This design was run with modified .lib files in place of the original ASAP7 PDK's. Gate delays, capacitances and power were changed (see the excerpt below), so these are not the results of the original ASAP7. The PDK's .lef, .gds and wire RC files are unchanged.

### src/rtl/pc_fetch.sv
// pc_fetch: program-counter and instruction-fetch front end.
// Holds the PC and issues one instruction-memory read per cycle while in FETCH.
// It registers the returned word with its address. It also handles downstream
// stalls, which hold the last instruction, and branch redirects.
//
// Ports:
//   clk, rst_n            clock, asynchronous active-low reset
//   stall                 downstream busy; freezes fetch
//   br_taken, br_target   redirect request and target address
//   imem_req, imem_addr   memory read request (FETCH and not stalled), address = pc
//   imem_ack, imem_rdata  memory response, qualified by imem_req
//   inst_valid, inst, inst_pc  registered fetched instruction and its address
//   misalign              sticky misaligned-redirect flag
//
// Build option: define MISALIGN_TRAP_EN to trap on redirects whose target is
// not word aligned. In the default build, the low target bits are cleared and
// misalign is tied low.
module pc_fetch #(
  parameter logic [31:0] RESET_PC = 32'h0000_0000
) (
  input  logic        clk,
  input  logic        rst_n,
  input  logic        stall,
  input  logic        br_taken,
  input  logic [31:0] br_target,
  output logic        imem_req,
  output logic [31:0] imem_addr,
  input  logic        imem_ack,
  input  logic [31:0] imem_rdata,
  output logic        inst_valid,
  output logic [31:0] inst,
  output logic [31:0] inst_pc,
  output logic        misalign
);

  localparam int unsigned XLEN = 32;

  localparam logic [1:0] S_IDLE  = 2'd0;
  localparam logic [1:0] S_FETCH = 2'd1;
  localparam logic [1:0] S_HOLD  = 2'd2;

  logic [1:0]      state_q, state_d;
  logic [XLEN-1:0] pc_q, pc_d;
  logic [XLEN-1:0] inst_q, inst_d;
  logic [XLEN-1:0] inst_pc_q, inst_pc_d;
  logic            valid_q, valid_d;
  logic            mis_q, mis_d;
  logic            br_bad;
  logic [XLEN-1:0] br_addr;

  // The request depends on the live stall input, so it cannot wait a cycle.
  assign imem_req   = (state_q == S_FETCH) && !stall;
  assign imem_addr  = pc_q;
  assign inst_valid = valid_q;
  assign inst       = inst_q;
  assign inst_pc    = inst_pc_q;
  assign br_addr    = {br_target[XLEN-1:2], 2'b00};

`ifdef MISALIGN_TRAP_EN
  assign br_bad   = (br_target[1:0] != 2'b00);
  assign misalign = mis_q;
`else
  logic unused_br_lsb;
  assign unused_br_lsb = ^{br_target[1:0], mis_q};
  assign br_bad        = 1'b0;
  assign misalign      = 1'b0;
`endif

  // State register and datapath registers.
  always_ff @(posedge clk or negedge rst_n) begin
    if (!rst_n) begin
      state_q   <= S_IDLE;
      pc_q      <= RESET_PC;
      inst_q    <= '0;
      inst_pc_q <= '0;
      valid_q   <= 1'b0;
      mis_q     <= 1'b0;
    end else begin
      state_q   <= state_d;
      pc_q      <= pc_d;
      inst_q    <= inst_d;
      inst_pc_q <= inst_pc_d;
      valid_q   <= valid_d;
      mis_q     <= mis_d;
    end
  end

  // Next-state and datapath update.
  always_comb begin
    state_d   = state_q;
    pc_d      = pc_q;
    inst_d    = inst_q;
    inst_pc_d = inst_pc_q;
    valid_d   = valid_q;
    mis_d     = mis_q;
    case (state_q)
      S_IDLE: state_d = S_FETCH;
      S_FETCH, S_HOLD: begin
        if (mis_q) begin
          // A trapped fetch stays parked until reset.
          state_d = S_HOLD;
          valid_d = 1'b0;
        end else if (br_taken) begin
          // A redirect beats stall and discards any same-cycle response.
          valid_d = 1'b0;
          if (br_bad) begin
            mis_d   = 1'b1;
            state_d = S_HOLD;
          end else begin
            pc_d    = br_addr;
            state_d = S_FETCH;
          end
        end else if (state_q == S_FETCH) begin
          if (stall) begin
            if (valid_q) state_d = S_HOLD;
          end else if (imem_ack) begin
            inst_d    = imem_rdata;
            inst_pc_d = pc_q;
            valid_d   = 1'b1;
            pc_d      = pc_q + XLEN'(4);
          end else begin
            valid_d = 1'b0;
          end
        end else if (!stall) begin
          valid_d = 1'b0;
          state_d = S_FETCH;
        end
      end
      default: state_d = S_IDLE;
    endcase
  end

endmodule

### config.mk
export PLATFORM = asap7
export DESIGN_NAME = pc_fetch
export DESIGN_NICKNAME = d
export VERILOG_FILES = /design/src/rtl/pc_fetch.sv
export SDC_FILE = /design/constraint.sdc
export NUM_CORES = 1
export LEC_CHECK = 0
export ABC_AREA = 1
export BUFFER_PORTS_ARGS = -buffer_cell BUFx4_ASAP7_75t_R
export CAP_MARGIN = 20
export CORE_MARGIN = 1.2
export CORE_UTILIZATION = 30
export CORNER = WC
export CTS_BUF_LIST = BUFx4_ASAP7_75t_R BUFx8_ASAP7_75t_R BUFx16f_ASAP7_75t_R
export CTS_CLUSTER_SIZE = 16
export DETAILED_ROUTE_END_ITERATION = 8
export SYNTH_ARGS = -nofsm -noshare
export SYNTH_HDL_FRONTEND = slang
export SYNTH_SLANG_ARGS = --single-unit
export WC_NLDM_LIB_FILES = /design/modified/asap7sc7p5t_AO_RVT_SS_nldm_211120.lib /design/modified/asap7sc7p5t_INVBUF_RVT_SS_nldm_220122.lib /design/modified/asap7sc7p5t_OA_RVT_SS_nldm_211120.lib /design/modified/asap7sc7p5t_SIMPLE_RVT_SS_nldm_211120.lib /design/modified/asap7sc7p5t_SEQ_RVT_SS_nldm_220123.lib
### constraint.sdc
# times in ps, capacitances in fF
create_clock -name clk -period 440 [get_ports clk]
set_input_delay 132 -clock clk [delete_from_list [all_inputs] [get_ports clk]]
set_output_delay 132 -clock clk [all_outputs]
set_load 5 [all_outputs]
### asap7_excerpts/config.mk
# Excerpt of asap7/config.mk
# The design's config.mk overrides what is set with ?=.
export DONT_USE_CELLS          = *x1p*_ASAP7* *xp*_ASAP7*
export DONT_USE_CELLS          += SDF* ICG*
export MIN_ROUTING_LAYER       ?= M2
export MIN_CLK_ROUTING_LAYER   ?= M4
export MAX_ROUTING_LAYER       ?= M7
### asap7_excerpts/tech.lef
# Excerpt of asap7/lef/asap7_tech_1x_201209.lef
LAYER M2
  TYPE ROUTING ;
  DIRECTION HORIZONTAL ;
  WIDTH 0.018 ;
  PITCH 0.045 0.036 ;
END M2
LAYER M3
  TYPE ROUTING ;
  DIRECTION VERTICAL ;
  PITCH 0.036 ;
  WIDTH 0.018 ;
END M3
LAYER M4
  TYPE ROUTING ;
  DIRECTION HORIZONTAL ;
  PITCH 0.048 ;
  WIDTH 0.024 ;
END M4
LAYER M5
  TYPE ROUTING ;
  DIRECTION VERTICAL ;
  PITCH 0.048 ;
  WIDTH 0.024 ;
END M5
LAYER M6
  TYPE ROUTING ;
  DIRECTION HORIZONTAL ;
  PITCH 0.064 ;
  WIDTH 0.032 ;
END M6
LAYER M7
  TYPE ROUTING ;
  DIRECTION VERTICAL ;
  PITCH 0.064 ;
  WIDTH 0.032 ;
  TYPE ROUTING ;
  DIRECTION VERTICAL ;
END M7
# Excerpt of asap7/lef/asap7sc7p5t_28_R_1x_220121a.lef
SITE asap7sc7p5t
  CLASS CORE ;
  SIZE 0.054 BY 0.270 ;
END asap7sc7p5t
### asap7_excerpts/setRC.tcl
# Excerpt of asap7/setRC.tcl
# kohm/um and fF/um, for estimates until the routed wires are extracted.
set_layer_rc -layer M2 -resistance 4.62311E-02 -capacitance 1.84542E-01
set_layer_rc -layer M3 -resistance 3.63251E-02 -capacitance 1.53955E-01
set_layer_rc -layer M4 -resistance 2.03083E-02 -capacitance 1.89434E-01
set_layer_rc -layer M5 -resistance 1.93005E-02 -capacitance 1.71593E-01
set_layer_rc -layer M6 -resistance 1.18619E-02 -capacitance 1.76146E-01
set_layer_rc -layer M7 -resistance 1.25311E-02 -capacitance 1.47030E-01
set_wire_rc -signal -resistance 3.23151E-02 -capacitance 1.73323E-01
set_wire_rc -clock -resistance 5.13971E-02 -capacitance 1.44549E-01
### asap7_excerpts/modified/cells.lib
/* Modified .lib (not the original ASAP7 values) */
/* Excerpt of the modified library that the flow read. It holds, for a selection of cell families,
   the type with the most instances after synthesis of run 1. It also covers part of the worst setup
   path after layout of run 1. Some of that path's arcs have their delay table, with only the index
   points near the path's slews and loads. Further tables are examples, with their first few index
   points only. Units and nominal conditions, the same in each file, are given once. Everything else
   is left out. */
/* /design/modified/asap7sc7p5t_AO_RVT_SS_nldm_211120.lib (modified) */
library (asap7sc7p5t_AO_RVT_SS_nldm_211120) {
  delay_model : table_lookup;
  capacitive_load_unit (1,ff);
  leakage_power_unit : "1pW";
  time_unit : "1ps";
  voltage_unit : "1V";
  nom_voltage : 0.63;
  lu_table_template (delay_template_7x7_x1) {
    variable_1 : input_net_transition;
    variable_2 : total_output_net_capacitance;
  }
  cell (AO21x2_ASAP7_75t_R) {
    area : 0.10206;
    leakage_power () {
      value : 3135.17;
    }
    pin (Y) {
      direction : output;
      function : "(A1 * A2) + (B)";
      max_capacitance : 92.16;
      timing () {
        related_pin : "A1";
        timing_sense : positive_unate;
        timing_type : combinational;
        cell_rise (delay_template_7x7_x1) {
          index_1 ("5, 10, 20");
          index_2 ("1.44, 2.88, 5.76");
          values ( \
            "35.4382, 42.3989, 54.5846", \
            "37.0255, 43.9834, 56.1795", \
            "40.0942, 47.0227, 59.2134" \
          );
        }
      }
    }
    pin (A1) {
      direction : input;
      capacitance : 0.684887;
    }
    pin (A2) {
      direction : input;
      capacitance : 0.704482;
    }
    pin (B) {
      direction : input;
      capacitance : 0.705283;
    }
  }
}
/* /design/modified/asap7sc7p5t_INVBUF_RVT_SS_nldm_220122.lib (modified) */
library (asap7sc7p5t_INVBUF_RVT_SS_nldm_211120) {
  lu_table_template (delay_template_7x7_x1) {
    variable_1 : input_net_transition;
    variable_2 : total_output_net_capacitance;
  }
  power_lut_template (power_template_7x7_x1) {
    variable_1 : input_transition_time;
    variable_2 : total_output_net_capacitance;
  }
  cell (BUFx12f_ASAP7_75t_R) {
    area : 0.26244;
    leakage_power () {
      value : 17538.9;
    }
    pin (Y) {
      direction : output;
      function : "A";
      max_capacitance : 368.64;
    }
    pin (A) {
      direction : input;
      capacitance : 2.52392;
    }
  }
  cell (BUFx3_ASAP7_75t_R) {
    area : 0.08748;
    pin (Y) {
      direction : output;
      function : "A";
      max_capacitance : 92.16;
      timing () {
        related_pin : "A";
        timing_sense : positive_unate;
        timing_type : combinational;
        cell_fall (delay_template_7x7_x1) {
          index_1 ("40, 80, 160");
          index_2 ("1.44, 2.88, 5.76");
          values ( \
            "50.7437, 55.3525, 63.1278", \
            "65.2584, 70.3092, 78.425", \
            "84.2947, 89.7664, 98.661" \
          );
        }
      }
    }
    pin (A) {
      direction : input;
      capacitance : 0.68174;
    }
  }
  cell (BUFx6f_ASAP7_75t_R) {
    area : 0.1458;
    pin (Y) {
      direction : output;
      function : "A";
      max_capacitance : 184.32;
      timing () {
        related_pin : "A";
        timing_sense : positive_unate;
        timing_type : combinational;
        cell_rise (delay_template_7x7_x1) {
          index_1 ("5, 10, 20");
          index_2 ("2.88, 5.76");
          values ( \
            "28.1309, 33.3202", \
            "30.7365, 36.0141", \
            "35.7437, 40.8897" \
          );
        }
      }
    }
    pin (A) {
      direction : input;
      capacitance : 1.29832;
    }
  }
  cell (INVx1_ASAP7_75t_R) {
    area : 0.04374;
    leakage_power () {
      value : 1251.67;
    }
    pin (Y) {
      direction : output;
      function : "!A";
      max_capacitance : 46.08;
      internal_power () {
        related_pin : "A";
        rise_power (power_template_7x7_x1) {
          index_1 ("5, 10, 20");
          index_2 ("0.72, 1.44, 2.88");
          values ( \
            "0.057527, 0.0584151, 0.0590464", \
            "0.0558826, 0.0571484, 0.0578926", \
            "0.0539983, 0.0548734, 0.055806" \
          );
        }
      }
    }
    pin (A) {
      direction : input;
      capacitance : 0.538252;
    }
  }
  cell (INVx3_ASAP7_75t_R) {
    area : 0.0729;
    pin (Y) {
      direction : output;
      function : "!A";
      max_capacitance : 92.16;
      timing () {
        related_pin : "A";
        timing_sense : negative_unate;
        timing_type : combinational;
        cell_rise (delay_template_7x7_x1) {
          index_1 ("20, 40");
          index_2 ("1.44, 2.88, 5.76");
          values ( \
            "13.1587, 17.1588, 23.5577", \
            "17.3411, 22.9004, 31.2699" \
          );
        }
      }
    }
    pin (A) {
      direction : input;
      capacitance : 1.52722;
    }
  }
}
/* /design/modified/asap7sc7p5t_OA_RVT_SS_nldm_211120.lib (modified) */
library (asap7sc7p5t_OA_RVT_SS_nldm_211120) {
  lu_table_template (delay_template_7x7_x1) {
    variable_1 : input_net_transition;
    variable_2 : total_output_net_capacitance;
  }
  cell (OAI21x1_ASAP7_75t_R) {
    area : 0.11664;
    leakage_power () {
      value : 2443.79;
    }
    pin (Y) {
      direction : output;
      function : "(!A1 * !A2) + (!B)";
      max_capacitance : 46.08;
      timing () {
        related_pin : "A1";
        timing_sense : negative_unate;
        timing_type : combinational;
        cell_rise (delay_template_7x7_x1) {
          index_1 ("5, 10, 20");
          index_2 ("0.72, 1.44, 2.88");
          values ( \
            "24.6327, 32.2549, 47.2653", \
            "26.9323, 34.5183, 49.6366", \
            "31.8639, 39.469, 54.6149" \
          );
        }
      }
    }
    pin (A1) {
      direction : input;
      capacitance : 0.98711;
    }
    pin (A2) {
      direction : input;
      capacitance : 0.839392;
    }
    pin (B) {
      direction : input;
      capacitance : 1.12086;
    }
  }
}
/* /design/modified/asap7sc7p5t_SIMPLE_RVT_SS_nldm_211120.lib (modified) */
library (asap7sc7p5t_SIMPLE_RVT_SS_nldm_211120) {
  lu_table_template (delay_template_7x7_x1) {
    variable_1 : input_net_transition;
    variable_2 : total_output_net_capacitance;
  }
  power_lut_template (power_template_7x7_x1) {
    variable_1 : input_transition_time;
    variable_2 : total_output_net_capacitance;
  }
  cell (AND3x1_ASAP7_75t_R) {
    area : 0.08748;
    leakage_power () {
      value : 2020.45;
    }
    pin (Y) {
      direction : output;
      function : "(A * B * C)";
      max_capacitance : 46.08;
      timing () {
        related_pin : "A";
        timing_sense : positive_unate;
        timing_type : combinational;
        cell_rise (delay_template_7x7_x1) {
          index_1 ("5, 10, 20");
          index_2 ("0.72, 1.44, 2.88");
          values ( \
            "34.952, 41.3103, 52.341", \
            "36.2714, 42.5922, 53.6544", \
            "39.2956, 45.635, 56.6894" \
          );
        }
      }
    }
    pin (A) {
      direction : input;
      capacitance : 0.768135;
    }
    pin (B) {
      direction : input;
      capacitance : 0.715586;
    }
    pin (C) {
      direction : input;
      capacitance : 0.71448;
    }
  }
  cell (NAND2x1_ASAP7_75t_R) {
    area : 0.08748;
    leakage_power () {
      value : 1132.09;
    }
    pin (Y) {
      direction : output;
      function : "(!A) + (!B)";
      max_capacitance : 46.08;
      timing () {
        related_pin : "A";
        timing_sense : negative_unate;
        timing_type : combinational;
        cell_rise (delay_template_7x7_x1) {
          index_1 ("5, 10");
          index_2 ("0.72, 1.44");
          values ( \
            "20.9837, 27.6374", \
            "23.2886, 29.9994" \
          );
        }
      }
    }
    pin (A) {
      direction : input;
      capacitance : 1.23012;
    }
    pin (B) {
      direction : input;
      capacitance : 1.22951;
    }
  }
  cell (NOR2x1_ASAP7_75t_R) {
    area : 0.08748;
    leakage_power () {
      value : 2312.83;
    }
    pin (Y) {
      direction : output;
      function : "(!A * !B)";
      max_capacitance : 46.08;
      timing () {
        related_pin : "A";
        timing_sense : negative_unate;
        timing_type : combinational;
        cell_rise (delay_template_7x7_x1) {
          index_1 ("5, 10, 20");
          index_2 ("0.72, 1.44, 2.88");
          values ( \
            "15.1997, 20.2683, 30.2949", \
            "16.9787, 22.0849, 32.1527", \
            "20.0584, 25.2028, 35.3318" \
          );
        }
      }
      internal_power () {
        related_pin : "B";
        rise_power (power_template_7x7_x1) {
          index_1 ("5, 10, 20");
          index_2 ("0.72, 1.44");
          values ( \
            "0.157575, 0.159869", \
            "0.153351, 0.156101", \
            "0.149942, 0.15218" \
          );
        }
      }
    }
    pin (A) {
      direction : input;
      capacitance : 0.949607;
    }
    pin (B) {
      direction : input;
      capacitance : 0.965211;
    }
  }
  cell (TIEHIx1_ASAP7_75t_R) {
    area : 0.04374;
    leakage_power () {
      value : 1.20752;
    }
    pin (H) {
      direction : output;
      function : "1";
    }
  }
}
/* /design/modified/asap7sc7p5t_SEQ_RVT_SS_nldm_220123.lib (modified) */
library (asap7sc7p5t_SEQ_RVT_SS_nldm_220123) {
  lu_table_template (delay_template_7x7) {
    variable_1 : input_net_transition;
    variable_2 : total_output_net_capacitance;
  }
  power_lut_template (passive_power_template_7x1) {
    variable_1 : input_transition_time;
  }
  cell (DFFASRHQNx1_ASAP7_75t_R) {
    area : 0.37908;
    leakage_power () {
      value : 6887.55;
    }
    pin (QN) {
      direction : output;
      function : "IQN";
      max_capacitance : 46.08;
      timing () {
        related_pin : "CLK";
        timing_sense : non_unate;
        timing_type : rising_edge;
        cell_fall (delay_template_7x7) {
          index_1 ("20, 40, 80");
          index_2 ("1.44, 2.88");
          values ( \
            "94.2774, 108.339", \
            "101.113, 115.184", \
            "112.054, 126.126" \
          );
        }
      }
    }
    pin (CLK) {
      direction : input;
      capacitance : 0.533798;
      internal_power () {
        when : "(!D * !RESETN * !SETN * !QN)";
        rise_power (passive_power_template_7x1) {
          index_1 ("5, 10");
          values ( \
            "0.169814, 0.168557" \
          );
        }
      }
    }
    pin (D) {
      direction : input;
      capacitance : 0.649208;
    }
    pin (RESETN) {
      direction : input;
      capacitance : 0.865951;
    }
    pin (SETN) {
      direction : input;
      capacitance : 1.26248;
    }
    ff (IQN,IQNN) {
      clear : "!SETN";
      clocked_on : "CLK";
      next_state : "!D";
      preset : "!RESETN";
    }
  }
}
The following results are with the modified .lib, not the original.
=== Yosys cells after proc, flatten, opt, wreduce, memory -nomap -nowiden ===
Cells that the tools add are included.

* Output and inout bits: 99
* Flip-flop bits (word level): 100
* Word-level logic and storage cells: 45

* Bitwise gates (word level): 3
* $add $sub $neg: 1
* Mux-type cells: 18
* Eq/ne operators: 7
* Reductions and logical operators: 10

{| class="wikitable"
|+ Operator list
! operator !! number
|-
| 32-bit two-way mux || 4
|-
| 32-bit by 3-bit adder with 32-bit output (second input constant) || 1
|-
| 5-bit inequality test (second input constant) || 3
|-
| 2-bit two-way mux || 6
|-
| 1-bit two-way mux || 7
|-
| 6-bit AND reduction || 1
|-
| 5-bit AND reduction || 1
|-
| 2-bit case mux with 2 select lines || 1
|-
| 2-bit nonzero test || 2
|-
| 3-bit by 1-bit inequality test with 1-bit output (second input constant) || 1
|-
| 1-bit NOT || 3
|-
| 3-bit AND reduction || 1
|-
| 2-bit by 1-bit equality test with 1-bit output (second input constant) || 1
|-
| 2-bit equality test (second input constant) || 1
|-
| 2-bit zero test || 1
|-
| 2-bit by 1-bit inequality test with 1-bit output (second input constant) || 1
|-
| 2-bit AND reduction || 1
|-
| 2-bit OR reduction || 1
|-
| 1-bit logical AND || 1
|-
| 1-bit zero test || 1
|}

=== Longest topological paths before layout ===
Gate-level depths: netlist of run 1.

* Depth after elaboration: 6
* Depth in mapped cells: 9
* Depth with buffers taken out: 8

=== Worst setup path after synthesis of run 1 ===
No wires, ideal clock.

* Path type: input-to-reg
* Start: in stall
* End: reg inst_pc_q[4] (netlist: inst_pc[4])
* Stages: 7
* Buffers on the path: 3
* Slack: -53.1 ps
* Arrival: 457.4 ps
* Path through: INVx1 AND3x4 AND3x1 BUFx6f BUFx12f BUFx12f AO21x2

* Word-level cells in the longest chain between the ends: 2

{| class="wikitable"
|+ RTL lines
! what !! line !! text
|-
| start, declared || 23 || <nowiki>input logic stall,</nowiki>
|-
| 1-bit NOT (no line) || -- ||
|-
| 6-bit AND reduction (no line) || -- ||
|-
| end signal, assigned || 82 || <nowiki>inst_pc_q <= inst_pc_d;</nowiki>
|-
| end, declared || 45 || <nowiki>logic [XLEN-1:0] inst_pc_q, inst_pc_d;</nowiki>
|}

No other way between the ends.
A chain may end at the register's enable or synchronous reset.

=== Worst setup path in the final report of run 1 ===
* Start: reg pc_q[6] (netlist: imem_addr[6])
* End: out imem_addr[6]

{| class="wikitable"
|+ RTL lines
! what !! line !! text
|-
| start, declared || 43 || <nowiki>logic [XLEN-1:0] pc_q, pc_d;</nowiki>
|-
| start signal, assigned || 80 || <nowiki>pc_q <= pc_d;</nowiki>
|-
| end, declared || 27 || <nowiki>output logic [31:0] imem_addr,</nowiki>
|}

No word-level cell between the ends.

=== Cells and area after synthesis of run 1, for the excerpt's cell types ===
{| class="wikitable"
|+ Instances and area
! library cell !! number !! area (um2)
|-
| INVx1 || 137 || 5.992
|-
| NOR2x1 || 129 || 11.285
|-
| DFFASRHQNx1 || 95 || 36.013
|-
| AO21x2 || 49 || 5.001
|-
| NAND2x1 || 39 || 3.412
|-
| OAI21x1 || 20 || 2.333
|-
| AND3x1 || 19 || 1.662
|-
| BUFx12f || 9 || 2.362
|-
| BUFx6f || 4 || 0.583
|-
| INVx3 || 2 || 0.146
|-
| BUFx3 || 1 || 0.087
|-
| TIEHIx1 || 1 || 0.044
|-
| types not in the excerpt (20) || 156 || 17.802
|-
| total || 661 || 86.722
|}

=== Cell delays on the worst setup path of the routed design of run 1 ===
With extracted wires. A load is pins plus wire; the timer also models wire resistance, so a delay can differ from the table's value at that load.

* Path type: reg-to-output
* Clock arrival at the launching flip-flop: 148.5 ps

{| class="wikitable"
|+ Arc by arc
! library cell !! timing arc !! transitions !! wire delay to the input (ps) !! input slew (ps) !! fanout !! output load (fF) !! cell delay (ps) !! output arrival (ps)
|-
| DFFASRHQNx1 || CLK->QN || rise->fall || 0.0 || 72.2 || 2 || 1.49 || 110.4 || 258.9
|-
| BUFx3 || A->Y || fall->fall || 0.1 || 44.6 || 2 || 2.50 || 55.7 || 314.7
|-
| INVx3 || A->Y || fall->rise || 0.3 || 23.1 || 2 || 2.31 || 16.2 || 331.3
|-
| BUFx6f || A->Y || rise->rise || 0.3 || 18.7 || 2 || 2.27 || 33.9 || 365.6
|-
| BUFx6f || A->Y || rise->rise || 0.3 || 16.1 || 1 || 5.20 || 37.7 || 403.6
|}

* Arrival: 404.2 ps
* Required time: 308.0 ps
* Slack: -96.2 ps

The following results are with the modified .lib, not the original.
==> impl_metrics.py, run 1 <==
metrics = {
    "pwr": {
        "p_switching_mw": 0.8499,
        "power.density_nw_per_um2": 11600,
        "power.leakage_nw": 2951,
        "pwr-share-comb_pct": 72.8,
        "p_sw_share_pct": 50.89,
        "pwr-share-seq_pct": 20.6,
        "ir_worst_vdd_uv": 3781,
        "p_clk_share_pct": 6.6,
        "p_int_mw": 0.8172,
    },
    "synthesis": {
        "synthTopCellsByCount": "INVx1, NOR2x1, DFFASRHQNx1",
        "ys.flop_type": "DFFASRHQNx1",
        "synth_largest_area_cell": "DFFASRHQNx1",
        "yosysMostFrequentCell": "INVx1",
        "synth_seq_area_share_pct": 41.53,
        "ys_async_sr_fraction_pct": 100.0,
        "yosys_warnings": 1,
        "ys_ff_latch": 95,
        "synthCells": 661,
        "syn_area_sq_um": 86.72,
        "synth_area_per_cell_sq_um": 0.1312,
        "synth_cell_type_count": 32,
        "synth_top_area_share_pct": 41.53,
        "synth.area.top_cells": "DFFASRHQNx1, NOR2x1, INVx1",
    },
    "route": {
        "firstDrtPassIters": 4,
        "route.detailed.drc": 0,
        "vias": 7500,
        "routed_via_density": 5.850,
        "wire_per_inst_um": 1.990,
        "postRouteAntennaNets": 0,
        "drtIter0Drc": 84,
        "drt-total-wl_um": 2551,
    },
    "final_layout": {
        "instances_no_fill": 1282,
        "areaGrowthSynthToFinish_pct": 66.04,
        "drive_above_1_share_pct": 60.79,
        "fill_cells": 1455,
        "diodes": 0,
        "finalNetCount": 1222,
    },
    "sta": {
        "hold_ws_ps": 36.48,
        "slew_headroom_pct": 37.07,
        "layout_worst_path_cycle_share_pct": 121.9,
        "clock_skew_ps": 14.07,
        "setup_viol": 187,
        "fin_ws_ps": -96.18,
        "maxSlewViolCount": 0,
        "fin_crit_ps": 536.2,
        "timing.fmax_mhz": 1865,
        "worst_pin_slew_ps": 201.4,
        "fin_tns_setup_ps": -7651,
        "hold_viol": 0,
        "rsz0062_at_grt": "true",
    },
    "die": {
        "die_h_um": 19.40,
        "design.core.area_sq_um": 283.8,
        "ios": 168,
        "start_util_pct": 30.55,
        "rows": 62,
        "die_w_um": 19.40,
        "fp.dieArea_sq_um": 376.4,
    },
    "status": {
        "outcome": "complete, but fails checks",
        "failed_checks": "negative setup slack",
    },
    "cts": {
        "clk_latency_ps": 149,
        "numCtsBuffers": 9,
        "clockBufferDepth": 2,
        "cts_tree": "built",
        "cts.sink_count": 95,
        "htreeDepth": 3,
        "cts-root-buf": "BUFx4",
        "cts.clk_slew.worst_paths_ps": 72,
    },
    "setup_path": {
        "cp-startpoint": "imem_addr[6]$_DFFE_PN0P_",
        "r2r_setup_slack_ps": -92,
        "worstPathMaxFanout": 2,
        "timing.rr.end": "imem_addr[8]$_DFFE_PN0P_",
        "cp-start-kind": "register",
        "crit_required_ps": 308,
        "r2r-start": "state_q[1]$_DFFE_PN0P_",
        "arrival_ps": 404,
        "crit_path_end_kind": "primary output",
        "critPathKind": "register to primary output",
        "r2r_cells": 10,
    },
    "placement": {
        "portBuffers": 160,
        "dp_hpwl_um": 1644,
        "gp_congestion": 0.5646,
        "placed_cells": 1086,
    },
    "global_route": {
        "grt_pass1_wl_um": 3622,
        "grt_overflow_total": 0,
        "use_m3_pct": 14.81,
        "grt_use_m2_pct": 17.33,
        "busiest_layer": "M2",
        "grt_pass1_vias": 6894,
        "gr-usage-m4_pct": 2.138,
        "grt_start_max_net_pins": 59,
        "grt.total_usage_pct": 7.538,
    },
    "flow_run": {
        "cap_violations": 0,
    },
    "min_path": {
        "hold_class": "input pin to asynchronous set/reset pin",
    },
}
[worst max path at each step]
stage,to,slack [ps],cells after the start
finish,imem_addr[6],-96,4
global route,imem_addr[7]$_DFFE_PN0P_,-115,10
CTS,imem_req,-103,3
detailed placement,inst_pc[5]$_DFFE_PN0P_,-108,7
global placement,inst[30]$_DFFE_PN0P_,-105,7
floorplan,imem_addr[7]$_DFFE_PN0P_,-41,8
[cell usage in the layout (no fill, tap or decap), types with 6 or more instances in the layout]
master,n
BUFx2,173
BUFx6f,112
DFFASRHQNx1,95
TIEHIx1,95
INVx2,83
BUFx4,74
NOR2x1,72
NOR2x2,64
AO21x2,49
INVx1,42
BUFx3,34
AOI21x1,33
AO21x1,28
NAND2x1,27
OA21x2,20
OAI21x1,20
BUFx12f,18
AND3x1,17
INVx3,15
AND2x2,15
NAND2x2,14
NOR3x1,12
INVx4,6
[cells by family (layout without fill, tap and decap cells)]
group | count (synthesis) | in the layout | share of synthesized area (%)
AND/OR/NAND/NOR | 229 | 230 | 25.00
flip-flops | 95 | 95 | 41.53
other | 2 | 100 | 0.1009
AO/OA/AOI/OAI | 162 | 162 | 20.58
buffers and inverters | 173 | 571 | 12.79
[final cells by class]
class / instances / area, sq um / area share [%]
timing repair buffer: 411 / 45.52 / 31.61
sequential: 95 / 36.01 / 25.01
inverter: 142 / 8.165 / 5.670
multi-input combinational: 392 / 44.06 / 30.60
tap: 124 / 3.616 / 2.511
clock inverter: 7 / 0.9914 / 0.6885
tie: 100 / 4.374 / 3.038
timing repair inverter: 2 / 0.3353 / 0.2329
clock buffer: 9 / 0.9185 / 0.6379
[repair_timing]
action                                  4_1_cts  5_1_grt
resized for setup                           349      122
endpoints found under the setup margin      187      187
setup buffers                               129       30
hold endpoints to repair                      1        0
hold buffers                                  1        0
cloned                                        5       15
pin swaps                                     7       31
[per-stage QoR]
step                      total power [mW]  util [%]  setup slack [ps]  cell area [sq um]
after floorplan                     0.9480         -            -40.50              91.90
after global placement               1.196     40.06            -105.1              113.7
after detailed placement             1.200     40.06            -108.1              113.7
after CTS                            1.574     46.93            -103.0              133.2
after global routing                 1.737     50.73            -115.2              144.0
final                                1.670     50.73            -96.18              144.0
[critical path, stage by stage (launching register included)]
cell and delay [ps]:
DFFASRHQNx1 110, BUFx3 56, INVx3 16, BUFx6f 34, BUFx6f 38
[sequential cells by signal (all words and copies together) (netlist names)]
| name | cells |
|---|---|
| inst | 32 |
| imem_addr | 30 |
| inst_pc | 30 |
| state_q | 2 |
| inst_valid | 1 |
[layer usage]
| layer | part of all wire, % | up-vias | wire length [um] |
|---|---|---|---|
| M3 | 49 | 408 | 1238 |
| M6 | 0 | 0 | 0 |
| M2 | 39 | 4095 | 988 |
| M1 | - | 2906 | - |
| M5 | 4.4 | 0 | 112 |
| M4 | 8.3 | 91 | 211 |
| M7 | 0 | - | 0 |
[power by group through the flow]
stage | Sequential (mW) | Clock [mW] | Combinational [mW]
finish | 0.344 | 0.110 | 1.22
global route | 0.351 | 0.119 | 1.27
CTS | 0.342 | 0.113 | 1.12
detailed placement | 0.362 | 0 | 0.838
global placement | 0.362 | 0 | 0.834
floorplan | 0.360 | 0 | 0.588
Note: power is estimated with default switching activity, not from simulation.
==> inputs of run 2 (changes only) <==
--- a/config.mk
+++ b/config.mk
@@ -9,11 +9,13 @@
 export BUFFER_PORTS_ARGS = -buffer_cell BUFx4_ASAP7_75t_R
 export CAP_MARGIN = 20
 export CORE_MARGIN = 1.2
-export CORE_UTILIZATION = 30
+export CORE_UTILIZATION = 45
 export CORNER = WC
 export CTS_BUF_LIST = BUFx4_ASAP7_75t_R BUFx8_ASAP7_75t_R BUFx16f_ASAP7_75t_R
 export CTS_CLUSTER_SIZE = 16
 export DETAILED_ROUTE_END_ITERATION = 8
+export PLACE_DENSITY = 0.73
+export SKIP_CTS_REPAIR_TIMING = 1
 export SYNTH_ARGS = -nofsm -noshare
 export SYNTH_HDL_FRONTEND = slang
 export SYNTH_SLANG_ARGS = --single-unit
The following results are with the modified .lib, not the original.
==> run 2 against run 1 <==
Net effect: the run still ends with negative setup slack unresolved; fmax shrank 2.5%; via count is 1.1% higher; combinational power is 4% lower; sequential power increased by 2%; total power shrank 1.5%; sequential share of layout area grew 0.33 points; count of clock-buffer cells in the layout rose by 1; final cell count fell by 2.1%; clock power rose by 7%; die area decreased by 30%; critical path depth shrank 1.
==> impl_metrics.py, run 2 (same netlist as run 1, synthesis figures left out) <==
metrics = {
    "sta": {
        "fin_tns_setup_ps": -8870,
        "worst_pin_slew_ps": 121.3,
        "hold_viol": 0,
        "fin_ws_ps": -110.0,
        "rsz0062_at_grt": "true",
        "timing.fmax_mhz": 1818,
        "clock_skew_ps": 12.90,
        "setup_viol": 186,
        "slew_headroom_pct": 62.09,
        "fin_crit_ps": 550.0,
        "layout_worst_path_cycle_share_pct": 125.0,
        "maxSlewViolCount": 0,
    },
    "final_layout": {
        "design_area_sq_um": 142.1,
        "largest_reg_flops": 32,
        "final_util_pct": 76.14,
        "instances_no_fill": 1255,
        "diodes": 0,
        "drive_above_1_share_pct": 57.06,
        "areaGrowthSynthToFinish_pct": 63.85,
        "finalNetCount": 1221,
        "final_common_cell": "BUFx2",
        "mostFrequentLayoutCells": "BUFx2, NOR2x1, BUFx6f",
    },
    "cts": {
        "cts_tree": "built",
        "cts.clk_slew.worst_paths_ps": 66,
        "clockBufferDepth": 2,
        "clk_latency_ps": 147,
        "cts.sink_count": 95,
        "htreeDepth": 3,
        "numCtsBuffers": 9,
        "cts-root-buf": "BUFx4",
    },
    "route": {
        "vias": 7579,
        "firstDrtPassIters": 4,
        "routed_via_density": 6.039,
        "wire_per_inst_um": 1.985,
        "drt-total-wl_um": 2491,
        "postRouteAntennaNets": 0,
        "drtIter0Drc": 107,
        "route.detailed.drc": 0,
    },
    "min_path": {
        "hold_class": "input pin to asynchronous set/reset pin",
    },
    "pwr": {
        "total_power_mw": 1.645,
        "power.leakage_nw": 2958,
        "power.density_nw_per_um2": 11570,
        "ir_worst_vdd_uv": 3473,
    },
    "setup_path": {
        "slowest_delay_ps": 109,
        "crit_path_end_kind": "primary output",
        "critPathKind": "register to primary output",
        "crit_required_ps": 308,
        "worstPathMaxFanout": 2,
        "cp-start-kind": "register",
        "crit_chain": "BUFx3 > AND3x4 > BUFx4",
        "slowest_stage": "DFFASRHQNx1",
        "arrival_ps": 418,
    },
    "die": {
        "fp.dieArea_sq_um": 265.1,
        "die_w_um": 16.28,
        "start_util_pct": 46.47,
        "rows": 50,
        "design.core.area_sq_um": 186.6,
        "die_h_um": 16.28,
        "ios": 168,
    },
    "status": {
        "outcome": "complete, but fails checks",
        "failed_checks": "negative setup slack",
    },
    "global_route": {
        "grt_pass1_wl_um": 3014,
        "grt_start_max_net_pins": 69,
        "grt_pass1_vias": 6049,
        "grt.total_usage_pct": 8.846,
        "grt_overflow_total": 0,
    },
    "flow_run": {
        "cap_violations": 0,
    },
    "placement": {
        "dp_hpwl_um": 1521,
        "placed_cells": 1063,
        "gp_congestion": 0.5719,
        "portBuffers": 160,
        "postPlaceCellArea_sq_um": 113.1,
    },
}
[run 2: cell count changes in the layout (fill, tap and decap cells not counted), moves of 3 or more]
cell     change
BUFx10       +3
BUFx12f      +3
BUFx2        -5
BUFx3        -7
INVx3        -3
INVx8        +3
NOR2x1      +43
NOR2x2      -43
[run 2: worst max-delay path, delay by kind of cell, from the launching register on]
kind,cells,cell delay (ps)
DFF,1,109
and+or+nand+nor,1,41
buffers and inverters,2,121
[run 2: final cells by class]
class | instances | area [sq um]
clock inverter | 4 | 0.8456
clock buffer | 10 | 1.239
multi-input combinational | 392 | 41.45
tie | 100 | 4.374
inverter | 142 | 8.121
timing repair buffer | 405 | 45.91
tap | 100 | 2.916
sequential | 95 | 36.01
timing repair inverter | 7 | 1.225
fill | 834 | 44.53
[run 2: worst paths after layout]
kind | startpoint | endpoint | slack, ps | cells after the start
worst max-delay path | state_q[1]$_DFFE_PN0P_ | imem_req | -110 | 3
worst min-delay path | rst_n | inst_pc[31]$_DFFE_PN0P_ | 31 | 2
worst max register to register | state_q[1]$_DFFE_PN0P_ | imem_addr[24]$_DFFE_PN0P_ | -106 | 10
worst min register to register | inst[31]$_DFFE_PN0P_ | inst[31]$_DFFE_PN0P_ | 126 | 2
max in group asynchronous | rst_n | inst[11]$_DFFE_PN0P_ | 256 | 3
min in group clk | imem_rdata[0] | inst[0]$_DFFE_PN0P_ | 40 | 2
[run 2: per-layer routing]
layer	vias to the layer above	wire length [um]	track usage [%]
M7	-	0	0
M4	88	282	2.447
M3	509	1253	16.74
M5	0	80	3.021
M6	0	0	0
M2	4080	874	21.18
M1	2902	-	-
[run 2: where the power goes]
part	internal [mW]	switching, mW
logic	0.501	0.672
registers	0.271	0.0800
clock network	0.0354	0.0826
[run 2: through the flow]
step,hold slack (ps),worst slack (ps)
3_3_place_gp,120.5,-104.6
3_5_place_dp,120.9,-110.6
2_1_floorplan,104.0,-40.50
5_1_grt,22.16,-129.5
4_1_cts,-7.056,-162.9
6_report,31.47,-110.0
